<file path="config.mk">
export PLATFORM = ihp-sg13g2
export DESIGN_NAME = button_frontend
export DESIGN_NICKNAME = d
export VERILOG_FILES = /design/src/rtl/button_frontend.sv
export SDC_FILE = /design/constraint.sdc
export NUM_CORES = 1
export LEC_CHECK = 0
export ABC_AREA = 0
export BUFFER_PORTS_ARGS = -buffer_cell sg13g2_buf_4
export CORE_UTILIZATION = 40
export DETAILED_ROUTE_END_ITERATION = 7
export SLEW_MARGIN = 20
export SYNTH_ARGS = -nofsm -noshare
export SYNTH_HDL_FRONTEND = slang
export SYNTH_SLANG_ARGS = --single-unit
</file>
<file path="constraint.sdc">
create_clock -name clk -period 2.01 [get_ports clk]
set_clock_uncertainty 0.15 [all_clocks]
set_input_delay 0 -clock clk [delete_from_list [all_inputs] [get_ports clk]]
set_output_delay 0 -clock clk [all_outputs]
set_load 0.1 [all_outputs]
</file>
<file path="src/rtl/button_frontend.sv">
// button_frontend
//
// Debounced, edge-detected front end for the two active-low brightness
// buttons (up/down). Each raw button is synchronized, debounced with a
// stable-level counter and turned into a one-cycle press pulse. Optional
// hold-to-repeat pulses are built only when BTN_AUTOREPEAT_EN is defined.
// The default build, with the macro undefined, emits exactly one pulse per
// debounced press.
//
// Ports:
//   clk          12 MHz system clock
//   rst_n        synchronous, active-low reset
//   up, down     raw buttons, active-low, asynchronous
//   up_pulse     one-cycle step-up request (registered)
//   down_pulse   one-cycle step-down request (registered)
//   up_held      debounced pressed level of up (registered)
//   down_held    debounced pressed level of down (registered)
//   dbg_state_o  debounce FSM states, {down[1:0], up[1:0]}
//
// Channel index 0 is up and channel index 1 is down.
module button_frontend #(
  parameter int unsigned DEBOUNCE_CYCLES = 120000,
  parameter int unsigned REPEAT_DELAY    = 6000000,
  parameter int unsigned REPEAT_PERIOD   = 1200000,
  parameter int unsigned CNT_W           = 24
) (
  input  logic       clk,
  input  logic       rst_n,
  input  logic       up,
  input  logic       down,
  output logic       up_pulse,
  output logic       down_pulse,
  output logic       up_held,
  output logic       down_held,
  output logic [3:0] dbg_state_o
);

  typedef enum logic [1:0] {
    IDLE        = 2'd0,
    PRESS_CHK   = 2'd1,
    PRESSED     = 2'd2,
    RELEASE_CHK = 2'd3
  } state_e;

  if (DEBOUNCE_CYCLES < 2 || REPEAT_DELAY < 1 || REPEAT_PERIOD < 1) begin : g_bad_params
    $error("button_frontend: DEBOUNCE_CYCLES must be >= 2, repeat counts >= 1");
  end

  localparam logic [CNT_W-1:0] DEB_LAST = CNT_W'(DEBOUNCE_CYCLES - 1);
  localparam logic [CNT_W-1:0] CNT_ONE  = CNT_W'(1);

  logic [1:0]       raw;
  logic [1:0]       sync1_q, sync2_q;
  state_e           state_q [2];
  state_e           state_d [2];
  logic [CNT_W-1:0] dcnt_q  [2];
  logic [CNT_W-1:0] dcnt_d  [2];
  logic [1:0]       press_d;
  logic [1:0]       held_d, held_q;
  logic [1:0]       evt;
  logic [1:0]       pulse_d, pulse_q;

  assign raw = {down, up};

  // Two-flop synchronizer; idles at 1 (released) out of reset so a button
  // held through reset is seen as a fresh falling edge.
  always_ff @(posedge clk) begin
    if (!rst_n) begin
      sync1_q <= 2'b11;
      sync2_q <= 2'b11;
    end else begin
      sync1_q <= raw;
      sync2_q <= sync1_q;
    end
  end

  // Debounce FSM next state. dcnt counts consecutive agreeing samples and is
  // cleared on every state change, so it never exceeds DEB_LAST.
  always_comb begin
    press_d = '0;
    held_d  = '0;
    for (int i = 0; i < 2; i++) begin
      state_d[i] = state_q[i];
      dcnt_d[i]  = dcnt_q[i];
      case (state_q[i])
        IDLE: begin
          if (!sync2_q[i]) begin
            state_d[i] = PRESS_CHK;
            dcnt_d[i]  = '0;
          end
        end
        PRESS_CHK: begin
          if (sync2_q[i]) begin
            state_d[i] = IDLE;
            dcnt_d[i]  = '0;
          end else if (dcnt_q[i] == DEB_LAST) begin
            state_d[i] = PRESSED;
            dcnt_d[i]  = '0;
            press_d[i] = 1'b1;
          end else begin
            dcnt_d[i] = dcnt_q[i] + CNT_ONE;
          end
        end
        PRESSED: begin
          if (sync2_q[i]) begin
            state_d[i] = RELEASE_CHK;
            dcnt_d[i]  = '0;
          end
        end
        RELEASE_CHK: begin
          if (!sync2_q[i]) begin
            state_d[i] = PRESSED;
            dcnt_d[i]  = '0;
          end else if (dcnt_q[i] == DEB_LAST) begin
            state_d[i] = IDLE;
            dcnt_d[i]  = '0;
          end else begin
            dcnt_d[i] = dcnt_q[i] + CNT_ONE;
          end
        end
        default: begin
          state_d[i] = IDLE;
          dcnt_d[i]  = '0;
        end
      endcase
      held_d[i] = (state_d[i] == PRESSED) || (state_d[i] == RELEASE_CHK);
    end
  end

`ifdef BTN_AUTOREPEAT_EN
  localparam logic [CNT_W-1:0] RD_LAST = CNT_W'(REPEAT_DELAY - 1);
  localparam logic [CNT_W-1:0] RP_LAST = CNT_W'(REPEAT_PERIOD - 1);

  logic [CNT_W-1:0] rcnt_q [2];
  logic [CNT_W-1:0] rcnt_d [2];
  logic [1:0]       first_q, first_d;  // 1 until the first repeat has fired
  logic [1:0]       rep_d;
  logic             both_held;

  // rcnt only advances while PRESSED and holds its value through a rejected
  // release bounce; it reloads on every repeat so it never wraps.
  always_comb begin
    rep_d   = '0;
    first_d = first_q;
    for (int i = 0; i < 2; i++) begin
      rcnt_d[i] = rcnt_q[i];
      if (press_d[i]) begin
        rcnt_d[i]  = '0;
        first_d[i] = 1'b1;
      end else if (state_q[i] == PRESSED && !sync2_q[i]) begin
        if (rcnt_q[i] == (first_q[i] ? RD_LAST : RP_LAST)) begin
          rep_d[i]   = 1'b1;
          rcnt_d[i]  = '0;
          first_d[i] = 1'b0;
        end else begin
          rcnt_d[i] = rcnt_q[i] + CNT_ONE;
        end
      end
    end
  end

  always_ff @(posedge clk) begin
    if (!rst_n) begin
      rcnt_q[0] <= '0;
      rcnt_q[1] <= '0;
      first_q   <= 2'b11;
    end else begin
      rcnt_q[0] <= rcnt_d[0];
      rcnt_q[1] <= rcnt_d[1];
      first_q   <= first_d;
    end
  end

  // Repeats keep counting while both buttons are held but are not emitted.
  assign both_held = held_q[0] & held_q[1];
  assign evt       = press_d | (rep_d & {2{~both_held}});
`else
  assign evt = press_d;
`endif

  // Simultaneous up and down requests cancel each other.
  assign pulse_d = (evt[0] & evt[1]) ? 2'b00 : evt;

  always_ff @(posedge clk) begin
    if (!rst_n) begin
      state_q[0] <= IDLE;
      state_q[1] <= IDLE;
      dcnt_q[0]  <= '0;
      dcnt_q[1]  <= '0;
      held_q     <= '0;
      pulse_q    <= '0;
    end else begin
      state_q[0] <= state_d[0];
      state_q[1] <= state_d[1];
      dcnt_q[0]  <= dcnt_d[0];
      dcnt_q[1]  <= dcnt_d[1];
      held_q     <= held_d;
      pulse_q    <= pulse_d;
    end
  end

  assign up_pulse    = pulse_q[0];
  assign down_pulse  = pulse_q[1];
  assign up_held     = held_q[0];
  assign down_held   = held_q[1];
  assign dbg_state_o = {state_q[1], state_q[0]};

endmodule

</file>
==> impl_metrics.tcl, run 1 <==
set metrics [dict create \
    status "finished, violations left" \
    violations "fanout limit" \
    p_total_w 0.00260 \
    area_growth_pct 18.3 \
    fp-row-count 32 \
    cp_max_fo 8 \
    yosysWarnings 1 \
    slowest_delay_ns 0.29 \
    cts_buffers 17 \
    place_hpwl_um 8160 \
    leakage_nw 506 \
    cts_tree "built" \
    gr-usage-all-layers_pct 6.39 \
    rr_worst_depth 6 \
    finalCritPeriodShare_pct 85.4 \
    die_w_um 158 \
    vias_per_cell 6.22 \
    tightest_slew_ns 0.407 \
    cp_slowest_cell "nand3_1" \
    hold_start "down" \
    dr.pass1.iters 4 \
    grt_pass1_vias 3040 \
    power_density_nw_per_um2 362 \
    hold_class "in -> reg" \
    hold_depth 3 \
    end_kind "flop" \
    critPathBufInv 1 \
    floorplan.initialDensity_pct 40.8 \
    clkTransAtPathRegs_ns 0.03 \
    nWellTaps 0 \
    drtIter0Drc 306 \
    synth.largest_area_cell "dfrbpq_1" \
    die_area_sq_um 25000 \
    syn_inst 405 \
    h-tree-depth 4 \
    whs_endpoint "sync1_q[1]$_SDFF_PN1_" \
    finalCriticalPeriod_ns 1.72 \
    setup_viol 0 \
    postRouteAntennaNets 0 \
    start_kind "flop" \
    drt_wl_total_um 10900 \
    fp.coreArea_sq_um 14900 \
    io_buffer_count 11 \
    ys_types 29 \
    synth_top_flop_cell "dfrbpq_1" \
    timing.rr.end "dcnt_q[0][17]$_SDFFE_PN0P_" \
    clockBufferDepth 2 \
    antenna_found_initial 0 \
    peakVddDrop_uv 2760 \
    ios 12 \
    drv_fanout 1 \
    antenna_cells 0 \
    critPathTopFamily "simple AND/OR/NAND/NOR gates" \
    drive_above_1_share_pct 6.32 \
    required_ns 2.06 \
    cts_setup_buffers 0 \
    overflow 0 \
    synthMostInstantiatedCell "dfrbpq_1" \
    place.gp.congestion 0.436 \
    hold_viol_final 0 \
    worst_ep_arrival_time_ns 1.77 \
    finalNetCount 506 \
    yosysTopAreaCellShare_pct 46.8 \
    yosysSeqAreaShare_pct 46.8 \
    critical_path_class "reg -> reg" \
    cts_root_buf "buf_4" \
    vias 3145 \
    wl_per_cell_um 21.6 \
    drc 0 \
    maxSlewViolCount 0 \
    grt_pass1_wl_um 18200 \
    reg2reg_slack_ns 0.29 \
    setup_tns_ns 0 \
    fmax_ghz 0.582 \
    max_cap_viol_count 0 \
    slew_headroom_pct 83.8 \
    clock_sinks 58 \
    r2r-start "dcnt_q[0][0]$_SDFFE_PN0P_" \
    yosys_register_bits 58 \
    grt_max_degree 17 \
    path_cells "nand3_1 > buf_1 > nor4_2 > nor2b_1 > nand4_1 > a21oi_1" \
    synth_area_sq_um 6070 \
    insertion_delay_ns 0.33 \
    netlist_top_cells_area "dfrbpq_1 (47%), nor2_1 (5.1%), o21ai_1 (5.1%)" \
    synth_common_cells "dfrbpq_1 (58), nor2_1 (43), o21ai_1 (34), a21oi_1 (33), nand2_1 (31)" \
    syn_avg_cell_area_sq_um 15.0 \
    rsz0062_at_grt "false" \
    die_h_um 158 \
]
[tightest hold or removal path: stages]
cell and delay (ns):
buf_4 0.05, nand2b_1 0.07, dlygate4sd3_1 0.37
[what timing repair did]
| item | 4_1_cts | 5_1_grt |
|---|---|---|
| resized for setup | 0 | 0 |
| hold buffers | 4 | 0 |
| setup endpoints to repair | 0 | 0 |
| hold endpoints to repair | 18 | 0 |
[cell type report]
class | instances | area, sq um
fillers | 895 | 7680
multi-input cells | 312 | 3010
flip-flops and latches | 58 | 2840
tie cells | 58 | 421
repair buffers | 38 | 394
clock buffers | 17 | 392
inverters | 17 | 92.5
clock inverters | 6 | 32.7
[cells by family (layout without fill, tap and decap cells)]
group | after synthesis | in the layout | synth area share (%)
buffers and inverters | 34 | 78 | 3.56
muxes | 1 | 1 | 0.299
DFF | 58 | 58 | 46.8
xor gates and xnor gates | 6 | 6 | 1.43
AOI/OAI and AO/OA | 91 | 91 | 14.6
other | 1 | 58 | 0.120
and+or+nand+nor | 214 | 214 | 33.2
[report_power, final]
group	switching, W	internal (W)
clock network	0.000348	0.000607
registers	0.00000731	0.00157
logic	0.0000499	0.0000210
total	0.000405	0.00219
[metrics by stage]
step | cell area (sq um) | setup WS, ns | hold WS (ns) | std cells | util (%)
6_report | 7180 | 0.293 | 0.0458 | 506 | 48.3
3_3_place_gp | 6690 | 0.402 | 0.00932 | 479 | 45.0
4_1_cts | 7180 | 0.320 | 0.0364 | 506 | 48.3
5_1_grt | 7180 | 0.143 | 0.0186 | 506 | 48.3
2_1_floorplan | 6480 | 0.274 | -0.0532 | 462 | -
3_5_place_dp | 6690 | 0.353 | 0.0123 | 479 | 45.0
[placed cells by master, fill, tap and decap left out, drive strengths merged, types with 10 or more instances in the layout]
master and count:
and2 12, nor4 15, nor3 14, a21oi 33
nand2b 10, o21ai 34, nor2 43, dfrbpq 58
tiehi 58, a22oi 16, nand4 23, inv 23
buf 51, nand2 31, nand3 30
[worst max path at each step]
stage	cells after the start	end	from	slack [ns]
6_report	6	dcnt_q[0][17]$_SDFFE_PN0P_	dcnt_q[0][0]$_SDFFE_PN0P_	0.29
5_1_grt	6	dcnt_q[0][17]$_SDFFE_PN0P_	dcnt_q[0][0]$_SDFFE_PN0P_	0.14
4_1_cts	6	dcnt_q[0][17]$_SDFFE_PN0P_	dcnt_q[0][0]$_SDFFE_PN0P_	0.32
3_5_place_dp	6	dcnt_q[0][17]$_SDFFE_PN0P_	dcnt_q[0][0]$_SDFFE_PN0P_	0.35
3_3_place_gp	6	dcnt_q[0][17]$_SDFFE_PN0P_	dcnt_q[0][0]$_SDFFE_PN0P_	0.40
2_1_floorplan	7	dcnt_q[0][15]$_SDFFE_PN0P_	state_q[0][1]$_SDFF_PN0_	0.27
[flip-flops by register name, summed over array words and instances (netlist names)]
register	cells
held_q	1
state_q	3
sync2_q	2
sync1_q	2
pulse_q	2
dcnt_q	48
[metal layers]
layer | wire, um | track usage [%] | share of wire [%] | up-vias
Metal4 | 427 | 0 | 3.9 | 0
Metal3 | 4310 | 9.33 | 39 | 81
Metal5 | 0 | 0 | 0 | -
Metal1 | - | - | - | 1655
Metal2 | 6190 | 17.1 | 57 | 1409
(Power assumes the default switching activity.)
==> run 2, diff against run 1 <==
- clock period: 2.01 -> 1.78 ns (I/O delays scaled with it)
==> impl_metrics.tcl, run 2 (synthesis gave the netlist of run 1 again) <==
set metrics [dict create \
    status "finished, violations left" \
    violations "fanout limit" \
    cts_root_buf "buf_4" \
    peakVddDrop_uv 3960 \
    overflow 0 \
    drive_above_1_share_pct 6.72 \
    vias 3264 \
    start_kind "flop" \
    place_ws_ns 0.122 \
    drt_wl_total_um 10700 \
    finalCriticalPeriod_ns 1.62 \
    clock_sinks 58 \
    required_ns 1.83 \
    clkTransAtPathRegs_ns 0.03 \
    setup_viol 0 \
    place.gp.congestion 0.436 \
    worst_ep_arrival_time_ns 1.66 \
    reg.largest.list "dcnt_q: 48 flops, state_q: 3 flops" \
    tightest_slew_ns 0.403 \
    fmax_ghz 0.619 \
    use_metal3_pct 9.06 \
    hold_viol_final 0 \
    io_buffer_count 11 \
    ios 12 \
    rsz0062_at_grt "false" \
    drc 0 \
    busiest_layer "Metal2" \
    critical_path_class "reg -> reg" \
    wl_per_cell_um 20.6 \
    metal4_usage_pct 0 \
    drtIter0Drc 241 \
    maxSlewViolCount 0 \
    multi_input_area_sq_um 3010 \
    die_area_sq_um 25000 \
    antenna_found_initial 0 \
    finalNetCount 521 \
    grt_pass1_wl_um 17800 \
    grt_pass1_vias 3058 \
    vias_per_cell 6.26 \
    regMostFlops "dcnt_q" \
    power_density_nw_per_um2 400 \
    slew_headroom_pct 83.9 \
    h-tree-depth 4 \
    fin_ws_ns 0.164 \
    dp.cells 489 \
    hold_class "in -> reg" \
    die_h_um 158 \
    final_cells 521 \
    clockBufferDepth 2 \
    nWellTaps 0 \
    setup_tns_ns 0 \
    timing.hold.ws_ns 0.0721 \
    rr_worst_depth 6 \
    final_cell_mix "dfrbpq_1 (58), tiehi (58), nor2_1 (43), o21ai_1 (34)" \
    gr-usage-all-layers_pct 6.15 \
    leakage_nw 499 \
    hold_depth 3 \
    dr.pass1.iters 4 \
    cts_tree "built" \
    cp_max_fo 7 \
    die_w_um 158 \
    postRouteAntennaNets 0 \
    finalCritPeriodShare_pct 90.8 \
    fp-row-count 32 \
    area_growth_pct 20.5 \
    grt_max_degree 17 \
    largest_register_ffs 48 \
    regArea_sq_um 2840 \
    post_cts_resized 0 \
    fp.coreArea_sq_um 14900 \
    place_hpwl_um 8020 \
    use_metal2_pct 16.4 \
    cts_buffers 17 \
    floorplan.initialDensity_pct 40.8 \
    antenna_cells 0 \
    nFillCells 881 \
    insertion_delay_ns 0.33 \
    drv_fanout 1 \
    max_cap_viol_count 0 \
    end_kind "flop" \
]
==> run 2: cell types whose count changed in the layout (fill, tap and decap cells not counted), sizes merged <==
cell	delta
buf	+14
dlygate4sd3	+1
==> run 2: area by class of cell <==
type | instances | area share [%]
multi-input combinational | 312 | 41.1
sequential | 58 | 38.8
clock buffer | 17 | 5.36
clock inverter | 6 | 0.447
timing repair buffer | 53 | 7.22
inverter | 17 | 1.27
tie | 58 | 5.76
==> run 2: worst max-delay path, cell delays in order (launching register included) <==
cell and delay, ns:
dfrbpq_1 0.25, nand4_1 0.32, nor4_2 0.27, buf_1 0.18
and2_1 0.13, nand4_1 0.13, o21ai_1 0.06
==> run 2: path summary, 6_finish.rpt <==
| check | to | slack, ns | startpoint |
|---|---|---|---|
| worst max register to register | dcnt_q[0][19]$_SDFFE_PN0P_ | 0.16 | dcnt_q[0][8]$_SDFFE_PN0P_ |
| worst min register to register | sync2_q[0]$_SDFF_PN1_ | 0.12 | sync1_q[0]$_SDFF_PN1_ |
| worst max-delay path | dcnt_q[0][19]$_SDFFE_PN0P_ | 0.16 | dcnt_q[0][8]$_SDFFE_PN0P_ |
| worst min-delay path | sync2_q[0]$_SDFF_PN1_ | 0.07 | rst_n |
==> run 2: through the flow <==
step	utilization, %	total power, W	instance area (sq um)
after floorplan	-	0.00184	6480
after global placement	45.6	0.00187	6770
after detailed placement	45.6	0.00187	6770
after CTS	49.0	0.00295	7280
after global routing	49.2	0.00302	7310
final	49.2	0.00293	7310
==> run 2: power breakdown <==
group	switching, W	internal [W]	total (W)
clock	0.000382	0.000685	0.00107
combinational	0.0000564	0.0000256	0.0000820
sequential	0.00000883	0.00177	0.00178
total	0.000447	0.00248	0.00293
==> run 2: timing repair <==
item | in CTS | in global routing
setup buffers | 0 | 4
hold endpoints to repair | 18 | 0
hold buffers | 5 | 0
endpoints found under the setup margin | 0 | 1
==> run 2: per-layer routing <==
metal	routed length (um)	vias to the layer above
Metal2	5770	1463
Metal3	4420	106
Metal5	33	-
Metal4	516	3
Metal1	-	1692
